--- config.mk ---
export PLATFORM = ihp-sg13g2
export DESIGN_NAME = spi_master_flat
export DESIGN_NICKNAME = d
export VERILOG_FILES = /design/src/rtl/spi_master_if.sv /design/src/rtl/spi_master.sv /design/src/flat_wrapper.sv
export SDC_FILE = /design/constraint.sdc
export NUM_CORES = 1
export LEC_CHECK = 0
export BUFFER_PORTS_ARGS = -buffer_cell sg13g2_buf_2
export CAP_MARGIN = 20
export CORE_ASPECT_RATIO = 1.75
export CORE_MARGIN = 20
export CORE_UTILIZATION = 30
export DETAILED_ROUTE_END_ITERATION = 10
export PLACE_DENSITY = 0.43
export SKIP_LAST_GASP = 1
export SYNTH_ARGS = -nofsm -noshare
export SYNTH_HDL_FRONTEND = slang
export SYNTH_SLANG_ARGS = --single-unit
--- constraint.sdc ---
create_clock -name clk -period 1.84 [get_ports clk]
set_clock_uncertainty 0.2 [all_clocks]
set_input_delay 0.184 -clock clk [delete_from_list [all_inputs] [get_ports clk]]
set_output_delay 0.184 -clock clk [all_outputs]
set_load 0.02 [all_outputs]
--- src/rtl/spi_master_if.sv ---
// Parallel request/response bus between a host and spi_master.
// The host drives the request side through the master modport; spi_master uses the slave modport.
interface spi_master_if;
    logic       start;
    logic       rw;
    logic [6:0] addr;
    logic [7:0] wdata;
    logic       busy;
    logic       done;
    logic [7:0] rdata;

    modport master (
        output start, rw, addr, wdata,
        input  busy, done, rdata
    );

    modport slave (
        input  start, rw, addr, wdata,
        output busy, done, rdata
    );
endinterface

--- src/rtl/spi_master.sv ---
// SPI mode-0 master: one {addr[6:0], rw} command byte plus one data byte per frame, MSB first.
// Optional build macro SPI_MASTER_MISO_SYNC_EN adds a 2-flop synchronizer on miso_pin.
module spi_master #(
    parameter int CLK_DIV = 50,
    parameter int CS_IDLE = 2
) (
    input  logic        clk,
    input  logic        rst_n,
    spi_master_if.slave bus,
    output logic        sclk_pin,
    output logic        cs_pin,
    output logic        mosi_pin,
    input  logic        miso_pin
);

    localparam int DW = (CLK_DIV > 1) ? $clog2(CLK_DIV) : 1;
    localparam int GW = (CS_IDLE > 1) ? $clog2(CS_IDLE) : 1;

    typedef enum logic [2:0] {
        IDLE,
        SETUP,
        SHIFT,
        HOLD,
        GAP
    } state_t;

    state_t        state_reg;
    logic [DW-1:0] div_cnt_reg;
    logic [GW-1:0] gap_cnt_reg;
    logic [3:0]    bit_cnt_reg;
    logic          phase_hi_reg;
    logic          rw_reg;
    logic [14:0]   frame_reg;
    logic [7:0]    shadow_reg;
    logic [7:0]    rdata_reg;
    logic          busy_reg;
    logic          done_reg;
    logic          sclk_reg;
    logic          cs_reg;
    logic          mosi_reg;
    logic          tick;

    assign tick      = (div_cnt_reg == DW'(CLK_DIV - 1));
    assign bus.busy  = busy_reg;
    assign bus.done  = done_reg;
    assign bus.rdata = rdata_reg;
    assign sclk_pin  = sclk_reg;
    assign cs_pin    = cs_reg;
    assign mosi_pin  = mosi_reg;

`ifdef SPI_MASTER_MISO_SYNC_EN
    logic [1:0] miso_sync_reg;

    always_ff @(posedge clk) begin
        if (!rst_n) begin
            miso_sync_reg <= 2'b00;
        end else begin
            miso_sync_reg <= {miso_sync_reg[0], miso_pin};
        end
    end
`endif

    always_ff @(posedge clk) begin
        if (!rst_n) begin
            state_reg    <= IDLE;
            div_cnt_reg  <= '0;
            gap_cnt_reg  <= '0;
            bit_cnt_reg  <= 4'd0;
            phase_hi_reg <= 1'b0;
            rw_reg       <= 1'b0;
            frame_reg    <= '0;
            shadow_reg   <= 8'h00;
            rdata_reg    <= 8'h00;
            busy_reg     <= 1'b0;
            done_reg     <= 1'b0;
            sclk_reg     <= 1'b0;
            cs_reg       <= 1'b1;
            mosi_reg     <= 1'b0;
        end else begin
            done_reg <= 1'b0;

            if (state_reg == IDLE) begin
                div_cnt_reg <= '0;
            end else if (tick) begin
                div_cnt_reg <= '0;
            end else begin
                div_cnt_reg <= div_cnt_reg + 1'b1;
            end

`ifdef SPI_MASTER_MISO_SYNC_EN
            // Synchronized miso reflects the sclk-rise sample two cycles later.
            if (state_reg == SHIFT && phase_hi_reg && rw_reg && bit_cnt_reg >= 4'd8 &&
                div_cnt_reg == DW'(1)) begin
                shadow_reg <= {shadow_reg[6:0], miso_sync_reg[1]};
            end
`endif

            case (state_reg)
                IDLE: begin
                    if (bus.start) begin
                        // mosi carries addr[6] now; the remaining 15 bits wait in frame_reg.
                        frame_reg    <= {bus.addr[5:0], bus.rw, (bus.rw ? 8'h00 : bus.wdata)};
                        rw_reg       <= bus.rw;
                        shadow_reg   <= 8'h00;
                        bit_cnt_reg  <= 4'd0;
                        phase_hi_reg <= 1'b0;
                        busy_reg     <= 1'b1;
                        cs_reg       <= 1'b0;
                        mosi_reg     <= bus.addr[6];
                        state_reg    <= SETUP;
                    end
                end

                SETUP: begin
                    if (tick) begin
                        sclk_reg     <= 1'b1;
                        phase_hi_reg <= 1'b1;
                        state_reg    <= SHIFT;
                    end
                end

                SHIFT: begin
                    if (tick) begin
                        if (phase_hi_reg) begin
                            sclk_reg     <= 1'b0;
                            phase_hi_reg <= 1'b0;
                            mosi_reg     <= frame_reg[14];
                            frame_reg    <= {frame_reg[13:0], 1'b0};
                        end else if (bit_cnt_reg == 4'd15) begin
                            state_reg <= HOLD;
                        end else begin
                            bit_cnt_reg  <= bit_cnt_reg + 4'd1;
                            sclk_reg     <= 1'b1;
                            phase_hi_reg <= 1'b1;
`ifndef SPI_MASTER_MISO_SYNC_EN
                            // Entering bits 8..15: sample miso on the same edge sclk rises.
                            if (rw_reg && bit_cnt_reg >= 4'd7) begin
                                shadow_reg <= {shadow_reg[6:0], miso_pin};
                            end
`endif
                        end
                    end
                end

                HOLD: begin
                    if (tick) begin
                        cs_reg      <= 1'b1;
                        mosi_reg    <= 1'b0;
                        done_reg    <= 1'b1;
                        gap_cnt_reg <= '0;
                        if (rw_reg) begin
                            rdata_reg <= shadow_reg;
                        end
                        state_reg <= GAP;
                    end
                end

                GAP: begin
                    if (tick) begin
                        if (gap_cnt_reg == GW'(CS_IDLE - 1)) begin
                            busy_reg  <= 1'b0;
                            state_reg <= IDLE;
                        end else begin
                            gap_cnt_reg <= gap_cnt_reg + 1'b1;
                        end
                    end
                end

                default: begin
                    state_reg <= IDLE;
                end
            endcase
        end
    end

endmodule
--- src/flat_wrapper.sv ---
// flat-port wrapper written by rule: the top's interface ports become plain ports
module spi_master_flat 
#(
    parameter int CLK_DIV = 50,
    parameter int CS_IDLE = 2
)
  (clk, rst_n, sclk_pin, cs_pin, mosi_pin, miso_pin, bus_start, bus_rw, bus_addr, bus_wdata, bus_busy, bus_done, bus_rdata);
  spi_master_if bus_i ();
  input  logic clk;
  input  logic rst_n;
  output logic sclk_pin;
  output logic cs_pin;
  output logic mosi_pin;
  input  logic miso_pin;
  input wire logic [$bits(bus_i.start)-1:0] bus_start;
  input wire logic [$bits(bus_i.rw)-1:0] bus_rw;
  input wire logic [$bits(bus_i.addr)-1:0] bus_addr;
  input wire logic [$bits(bus_i.wdata)-1:0] bus_wdata;
  output wire logic [$bits(bus_i.busy)-1:0] bus_busy;
  output wire logic [$bits(bus_i.done)-1:0] bus_done;
  output wire logic [$bits(bus_i.rdata)-1:0] bus_rdata;
  assign bus_i.start = bus_start;
  assign bus_i.rw = bus_rw;
  assign bus_i.addr = bus_addr;
  assign bus_i.wdata = bus_wdata;
  assign bus_busy = bus_i.busy;
  assign bus_done = bus_i.done;
  assign bus_rdata = bus_i.rdata;
  spi_master #(.CLK_DIV(CLK_DIV), .CS_IDLE(CS_IDLE)) u_core (.clk(clk), .rst_n(rst_n), .bus(bus_i), .sclk_pin(sclk_pin), .cs_pin(cs_pin), .mosi_pin(mosi_pin), .miso_pin(miso_pin));
endmodule
==> out/metrics.yaml, run 1 <==
critical_path:
  cp.required_ns: 1.70
  critPathKind: "flip-flop to flip-flop"
  start_kind: "flip-flop"
  end_kind: "flip-flop"
  worst-endpoint-arrival_ns: 1.49
  critPathMaxFanout: 8
drt:
  viasPerCell: 5.36
  routed_wl_um: 8810
  drtAntennaViolNets: 0
  drt-initial-drc-count: 116
  drcViolationCount: 0
  post_drt_wl_per_cell_um: 22.6
  dr.pass1.iters: 4
  vias: 2089
grt:
  grt_pass1_wl_um: 13800
  grt_start_max_net_pins: 9
  overflow: 0
  grt_use_total: 0.0435
  antenna_found_initial: 0
  grt_pass1_vias: 2166
power_and_ir_drop:
  p_leak_nw: 661
  vdd_drop_max_uv: 2490
  pwr_density_cell_nw_per_um2: 407
synth:
  synth.most_common_cell: "dfrbpq_1"
  synthXorXnorAreaFrac: 0.0145
  synth_compound_area_frac: 0.0572
  syn_area_per_cell_um2: 17.4
  ys_top_cells_by_count: "52 x dfrbpq_1, 31 x mux2_1, 29 x nor2_1"
  ys_types: 34
  synth_simple_gate_area_share: 0.264
  synthTopCellsByArea: "dfrbpq_1 51%, mux2_1 11%, and2_1 4.9%"
  syn_area_um2: 5010
  yosysSeqAreaShare: 0.509
  yosysWarnings: 1
  synth_cells: 288
  ys.flop_type: "dfrbpq_1"
  synth_top_cell_by_area: "dfrbpq_1"
  synth_comb_area_leader: "simple AND/OR/NAND/NOR gates"
  synthMuxAreaShare: 0.116
  ys_ff_latch: 52
  netlist.area_leader.share: 0.509
floorplanning:
  dieArea_um2: 29000
  core_um2: 16200
  die_w_um: 138
  die_h_um: 211
  io_pins: 33
  fp-row-count: 44
  n_tap_cell: 0
  start_util: 0.309
timing:
  rsz0062_at_grt: "false"
  maxSlewHeadroom: 0.858
  worst_slew_pin_slew_ns: 0.356
  fanout_violations: 0
  final.min_clock_period_ns: 1.63
  fmax_ghz: 0.612
  setup_viol: 0
  postLayoutSetupSlackWorst_ns: 0.207
  tns_ns: 0
  post-route-period-util: 0.887
  final-hold-violation-count: 0
  slew_violations: 0
clock_tree:
  cts_buffers: 9
  ctsResizeCount: 0
  clock_sinks: 52
  clock_latency_ns: 0.18
  cts_hold_buf: 0
  cts_tree: "done"
  clock_path_buffers: 2
  cts-root-buf: "buf_8"
  clk_pin_slew_ns: 0.03
  cts.htree.levels: 3
  cts_setup_buffers: 0
cells_and_area:
  fill_cells: 1079
  multi_input_area_um2: 2260
  area.sequential_um2: 2550
  final_net_count: 408
  syn_to_final_growth_pct: 18.2
  drive_above_1_share: 0.131
  antennaDiodeCount: 0
  largest_reg_flops: 15
hold_path:
  worstHoldPathType: "input pin to flip-flop"
place:
  detailed_place_hpwl_um: 6910
  pre_cts_slack_ns: 0.186
  routabilityCongestion: 0.509
  port_buffers: 32
flow_run:
  max_cap_violations: 0
run_status:
  outcome: "complete, no violations"
[stage by stage]
step / cells / hold slack [ns] / util / cell area [µm²] / total power [mW]
2_1_floorplan: 339 / 0.0728 / - / 5380 / 1.72
3_3_place_gp: 377 / 0.0960 / 0.351 / 5680 / 1.77
4_1_cts: 390 / 0.00698 / 0.365 / 5920 / 2.43
6_report: 390 / 0.0161 / 0.365 / 5920 / 2.41
5_1_grt: 390 / 0.0122 / 0.365 / 5920 / 2.49
3_5_place_dp: 377 / 0.0963 / 0.351 / 5680 / 1.77
[critical path: stages (launching register included)]
cell      delay (ns)
dfrbpq_1        0.25
nand2b_2        0.12
nor4_2          0.29
nand4_1         0.18
buf_1           0.22
mux2_1          0.18
and2_1          0.08
[area by class of cell]
class / instances / area share
inverters: 8 / 0.00736
tie cells: 52 / 0.0638
clock inverters: 4 / 0.00368
flip-flops and latches: 52 / 0.430
multi-input cells: 212 / 0.382
clock buffers: 9 / 0.0359
repair buffers: 53 / 0.0766
[final timing paths]
| kind | from | end | slack (ns) | cells after the start |
|---|---|---|---|---|
| hold / removal | rst_n | u_core.bit_cnt_reg[0] | 0.02 | 2 |
| setup reg to reg | u_core.div_cnt_reg[0] | u_core.bus.rdata[7] | 0.21 | 6 |
| hold reg to reg | u_core.frame_reg[11] | u_core.frame_reg[11] | 0.10 | 2 |
| setup / recovery | u_core.div_cnt_reg[0] | u_core.bus.rdata[7] | 0.21 | 6 |
[power breakdown]
part / internal, mW / switching, mW / total, mW
clock network: 0.367 / 0.284 / 0.651
registers: 1.58 / 0.0175 / 1.59
logic: 0.0743 / 0.0863 / 0.161
total: 2.02 / 0.388 / 2.41
[layer usage]
metal | up-vias | wire length, µm | global-route usage
Metal5 | - | 0 | 0
Metal4 | 0 | 97 | 0
Metal3 | 26 | 3480 | 0.0623
Metal2 | 895 | 5230 | 0.119
Metal1 | 1168 | - | -
[cell families (layout without fill, tap and decap cells)]
logic type | after synthesis | after routing
buffers and inverters | 23 | 74
and+or+nand+nor | 146 | 146
muxes | 32 | 32
other | 1 | 52
xor gates and xnor gates | 5 | 5
DFF | 52 | 52
AOI/OAI and AO/OA | 29 | 29
[cell usage in the layout (no fill, tap or decap)]
cell type | Yosys | routed
a21oi_2 | 2 | 2
nand2b_2 | 1 | 1
or2_1 | 2 | 2
nand2_2 | 1 | 1
nor2b_1 | 25 | 25
xor2_1 | 3 | 3
mux2_1 | 31 | 31
inv_1 | 8 | 12
nand2_1 | 13 | 13
buf_8 | 1 | 9
mux2_2 | 1 | 1
nor3_1 | 20 | 20
dfrbpq_1 | 52 | 52
and3_1 | 3 | 3
nor4_1 | 4 | 4
buf_2 | 3 | 34
a22oi_1 | 3 | 3
nand2b_1 | 5 | 5
buf_4 | 2 | 1
a21o_1 | 2 | 2
or4_1 | 2 | 2
nand4_1 | 4 | 4
nor2_1 | 29 | 29
and2_1 | 27 | 27
or3_1 | 1 | 1
a21oi_1 | 16 | 16
nand3_1 | 5 | 5
or3_2 | 1 | 1
nand3b_1 | 2 | 2
buf_1 | 9 | 18
o21ai_1 | 6 | 6
nor4_2 | 1 | 1
xnor2_1 | 2 | 2
tiehi | 1 | 52
(Power assumes the default switching activity.)
==> inputs of run 2 (changes only) <==
BUFFER_PORTS_ARGS = -buffer_cell sg13g2_buf_4   (was -buffer_cell sg13g2_buf_2)
SLEW_MARGIN = 20   (was unset)
==> out/metrics.yaml, run 2 (same netlist as run 1, synthesis figures left out) <==
run_status:
  outcome: "complete, no violations"
grt:
  grt_pass1_vias: 2235  # +3.2%
  grt_use_total: 0.0455  # +0.00194
  grt_pass1_wl_um: 14600  # +5.5%
  overflow: 0  # unchanged
  grt_start_max_net_pins: 9  # unchanged
  antenna_found_initial: 0  # unchanged
hold_path:
  worstHoldPathType: "input pin to flip-flop"
floorplanning:
  n_tap_cell: 0  # unchanged
  die_w_um: 138  # unchanged
  fp-row-count: 44  # unchanged
  dieArea_um2: 29000  # unchanged
  io_pins: 33  # unchanged
  start_util: 0.309  # unchanged
  die_h_um: 211  # unchanged
  core_um2: 16200  # unchanged
power_and_ir_drop:
  p_leak_nw: 654  # -1.0%
  finalPower_mw: 2.42  # +0.54%
  pwr_density_cell_nw_per_um2: 397  # -2.4%
  vdd_drop_max_uv: 2620  # +5.2%
place:
  pre_cts_slack_ns: 0.174  # -0.0116 ns
  placed_cell_area_um2: 5850  # +2.9%
  port_buffers: 32  # unchanged
  routabilityCongestion: 0.510  # +0.20%
  detailed_place_hpwl_um: 7010  # +1.4%
cells_and_area:
  multi_input_area_um2: 2260  # unchanged
  largest_reg_flops: 15  # unchanged
  stdcell_area_um2: 6100  # +3.1%
  final_net_count: 409  # +0.25%
  antennaDiodeCount: 0  # unchanged
  drive_above_1_share: 0.125  # -0.00545
  area.sequential_um2: 2550  # unchanged
  mostFrequentLayoutCells: "52 x dfrbpq_1, 52 x tiehi, 32 x buf_4, 31 x mux2_1, 29 x nor2_1"
  syn_to_final_growth_pct: 21.9
  fill_cells: 1058  # -1.9%
clock_tree:
  cts_setup_buffers: 0  # unchanged
  clk_pin_slew_ns: 0.03  # about the same
  clock_sinks: 52  # unchanged
  clock_path_buffers: 2  # unchanged
  cts-root-buf: "buf_8"
  clock_latency_ns: 0.18  # about the same
  cts_tree: "done"
  ctsResizeCount: 0  # unchanged
  cts.htree.levels: 3  # unchanged
  cts_hold_buf: 1  # +1
  cts_buffers: 9  # unchanged
timing:
  final-hold-violation-count: 0  # unchanged
  maxSlewHeadroom: 0.856  # -0.00208
  worst_slew_pin_slew_ns: 0.361  # +0.00521 ns
  rsz0062_at_grt: "false"
  postLayoutSetupSlackWorst_ns: 0.201  # -0.00672 ns
  tns_ns: 0  # unchanged
  post-route-period-util: 0.891  # +0.00365
  slew_violations: 0  # unchanged
  final.min_clock_period_ns: 1.64  # +0.00672 ns
  fin_hold_ws_ns: 0.0614  # +0.0453 ns
  setup_viol: 0  # unchanged
  fanout_violations: 0  # unchanged
  fmax_ghz: 0.610  # -0.41%
drt:
  drt-initial-drc-count: 37  # -68%
  viasPerCell: 5.27  # -1.6%
  drcViolationCount: 0  # unchanged
  post_drt_wl_per_cell_um: 22.8  # +0.99%
  routed_wl_um: 8920  # +1.2%
  maxUsedRoutingLayer: "Metal4"
  wl_metal2_um: 5300  # +1.3%
  dr.pass1.iters: 4  # unchanged
  wl_metal3_um: 3560  # +2.5%
  drtAntennaViolNets: 0  # unchanged
  wl_metal4_um: 50  # -48%
  vias: 2060  # -1.4%
flow_run:
  max_cap_violations: 0  # unchanged
critical_path:
  cp.required_ns: 1.70  # about the same
  critPathKind: "flip-flop to flip-flop"
  start_kind: "flip-flop"
  worst-endpoint-arrival_ns: 1.50  # about the same
  crit_family: "simple AND/OR/NAND/NOR gates"
  path_cells: "nand2b_2 -> nor4_2 -> buf_1 -> a21oi_2 -> a21o_1 -> mux2_1"
  max_stage_delay_ns: 0.27  # -0.02 ns
  end_kind: "flip-flop"
  critPathSlowestCell: "nor4_2"
  path_buf_inv: 1  # unchanged
  critPathMaxFanout: 8  # unchanged
## run 2: report_power, final
| group | switching, mW | internal [mW] |
|---|---|---|
| combinational | 0.0877 | 0.0845 |
| sequential | 0.0168 | 1.58 |
| clock | 0.286 | 0.367 |
## run 2: per-layer routing
layer,GRT usage,vias up
Metal3,0.0670,6
Metal4,0,0
Metal2,0.122,880
Metal5,0,-
Metal1,-,1174
## run 2: final timing paths
| check | cells past startpoint | start | slack, ns | end |
|---|---|---|---|---|
| min | 3 | bus_rw | 0.06 | u_core.frame_reg[0] |
| min reg2reg | 2 | u_core.frame_reg[0] | 0.10 | u_core.frame_reg[0] |
| max reg2reg | 6 | u_core.div_cnt_reg[1] | 0.20 | u_core.shadow_reg[5] |
| max | 6 | u_core.div_cnt_reg[1] | 0.20 | u_core.shadow_reg[5] |
## run 2: final cells by class
type	instances	area share
multi-input combinational	212	0.371
timing repair buffer	54	0.104
sequential	52	0.418
clock inverter	4	0.00357
tie	52	0.0619
clock buffer	9	0.0348
inverter	8	0.00714
## run 2: through the flow
| stage | instances | util |
|---|---|---|
| final | 391 | 0.376 |
| after global routing | 391 | 0.376 |
| after CTS | 391 | 0.376 |
| after detailed placement | 377 | 0.361 |
| after global placement | 377 | 0.361 |
| after floorplan | 339 | - |
## run 2: worst min-delay path, cell delays in order
cell and delay, ns:
buf_4 0.08, or4_1 0.09, a21oi_1 0.05
==> inputs of run 3 (changes only) <==
RECOVER_POWER = 25   (was unset)
==> out/metrics.yaml, run 3 (same netlist as run 1, synthesis figures left out) <==
hold_path:
  worstHoldPathType: "input pin to flip-flop"
  hp-start: "bus_rw"
  min_to: "u_core.frame_reg[0]"
  hold_depth: 3  # unchanged
timing:
  final.min_clock_period_ns: 1.65  # +0.00786 ns
  post-route-period-util: 0.895  # +0.00427
  setup_viol: 0  # unchanged
  tns_ns: 0  # unchanged
  maxSlewHeadroom: 0.857  # about the same
  rsz0062_at_grt: "false"
  fmax_ghz: 0.607  # -0.48%
  slew_violations: 0  # unchanged
  worst_slew_pin_slew_ns: 0.359  # -0.00190 ns
  postLayoutSetupSlackWorst_ns: 0.193  # -0.00786 ns
  fanout_violations: 0  # unchanged
  final-hold-violation-count: 0  # unchanged
clock_tree:
  cts_buffers: 9  # unchanged
  cts_tree: "done"
  clock_latency_ns: 0.18  # about the same
  ctsResizeCount: 0  # unchanged
  cts-root-buf: "buf_8"
  clk_pin_slew_ns: 0.03  # about the same
  clock_sinks: 52  # unchanged
  clock_path_buffers: 2  # unchanged
  cts.htree.levels: 3  # unchanged
critical_path:
  end_kind: "flip-flop"
  start_kind: "flip-flop"
  critPathKind: "flip-flop to flip-flop"
  reg2regPathDepth: 6  # unchanged
  cp.required_ns: 1.70  # about the same
  critPathMaxFanout: 8  # unchanged
  startpoint: "u_core.div_cnt_reg[1]"
  rr_startpoint: "u_core.div_cnt_reg[1]"
  rrSetupSlack_ns: 0.19  # about the same
  rr_endpoint: "u_core.shadow_reg[5]"
  worst-endpoint-arrival_ns: 1.51  # about the same
place:
  detailed_place_hpwl_um: 7010  # unchanged
  port_buffers: 32  # unchanged
  routabilityCongestion: 0.510  # unchanged
  dp_cells: 377  # unchanged
  pre_cts_slack_ns: 0.174  # unchanged
cells_and_area:
  largest_reg_flops: 15  # unchanged
  antennaDiodeCount: 0  # unchanged
  stdcell_count: 391  # unchanged
  drive_above_1_share: 0.0895  # -0.0358
  mostFrequentLayoutCells: "52 x dfrbpq_1, 52 x tiehi, 34 x buf_1, 31 x mux2_1, 29 x nor2_1"
  final_net_count: 409  # unchanged
  syn_to_final_growth_pct: 19.8
power_and_ir_drop:
  clkPwrFrac: 0.271  # about the same
  switching_share: 0.162  # +0.000271
  power_frac_seq: 0.660  # about the same
  p_switching_mw: 0.391  # about the same
  finalPower_mw: 2.42  # -0.17%
  p_leak_nw: 656  # +0.29%
  p_comb_frac: 0.070  # about the same
  p_int_mw: 2.02  # -0.20%
  pwr_density_cell_nw_per_um2: 403  # +1.5%
  vdd_drop_max_uv: 2620  # about the same
floorplanning:
  core_um2: 16200  # unchanged
  dieArea_um2: 29000  # unchanged
  start_util: 0.309  # unchanged
  fp-row-count: 44  # unchanged
  die_h_um: 211  # unchanged
  n_tap_cell: 0  # unchanged
  io_pins: 33  # unchanged
  die_w_um: 138  # unchanged
drt:
  post_drt_wl_per_cell_um: 22.8  # -0.16%
  routed_wl_um: 8900  # -0.16%
  drt-initial-drc-count: 39  # +5.4%
  viasPerCell: 5.27  # about the same
  maxUsedRoutingLayer: "Metal4"
  vias: 2062  # +0.097%
  drcViolationCount: 0  # unchanged
  wl_metal2_um: 5270  # -0.51%
  drtAntennaViolNets: 0  # unchanged
  dr.pass1.iters: 4  # unchanged
  wl_metal3_um: 3570  # +0.28%
  wl_metal4_um: 54  # +8.0%
flow_run:
  max_cap_violations: 0  # unchanged
grt:
  grt_pass1_vias: 2235  # unchanged
  grt_use_total: 0.0455  # unchanged
  grt_pass1_wl_um: 14600  # unchanged
  overflow: 0  # unchanged
  antenna_found_initial: 0  # unchanged
  grt_start_max_net_pins: 9  # unchanged
run_status:
  outcome: "complete, no violations"
## run 3: critical path: stages, from the launching register on
cell and delay, ns:
dfrbpq_1 0.20, nand2b_2 0.16, nor4_2 0.27, buf_1 0.16, a21oi_2 0.10, a21o_1 0.26, mux2_1 0.18
## run 3: repair_timing
| item | in CTS | in global routing |
|---|---|---|
| hold buffers | 1 | 0 |
| endpoints found under the hold margin | 1 | 0 |
| setup buffers | 0 | 0 |
## run 3: worst max-delay path by stage
stage / to / slack (ns) / depth (start not counted)
2_1_floorplan: u_core.bus.rdata[0] / 0.42 / 6
3_3_place_gp: u_core.shadow_reg[0] / 0.20 / 6
3_5_place_dp: u_core.frame_reg[4] / 0.17 / 7
4_1_cts: u_core.shadow_reg[1] / 0.16 / 6
5_1_grt: u_core.frame_reg[4] / 0.08 / 7
6_report: u_core.shadow_reg[5] / 0.19 / 6
## run 3: area by class of cell
class	count	area, µm²
Clock buffer	9	212
Inverter	8	43.5
Clock inverter	4	21.8
Fill cell	1069	10200
Sequential cell	52	2550
Multi-Input combinational cell	212	2260
Timing Repair Buffer	54	533
Tie cell	52	377
## run 3: per-stage QoR
stage                     hold slack (ns)  instance area, µm²  utilization
after floorplan                    0.0728                5380            -
after global placement             0.0917                5850        0.361
after detailed placement           0.0937                5850        0.361
after CTS                          0.0532                6100        0.376
after global routing               0.0553                6000        0.370
final                              0.0611                6000        0.370
## run 3: power by group through the flow
stage,registers (mW),logic [mW],clock network (mW)
finish,1.59,0.168,0.654
global route,1.60,0.190,0.723
CTS,1.59,0.175,0.683
detailed placement,1.61,0.172,0
global placement,1.61,0.173,0
floorplan,1.61,0.118,0
## run 3: layer usage
layer | GRT usage | vias to the layer above
Metal1 | - | 1171
Metal2 | 0.122 | 885
Metal3 | 0.0670 | 6
Metal4 | 0 | 0
Metal5 | 0 | -
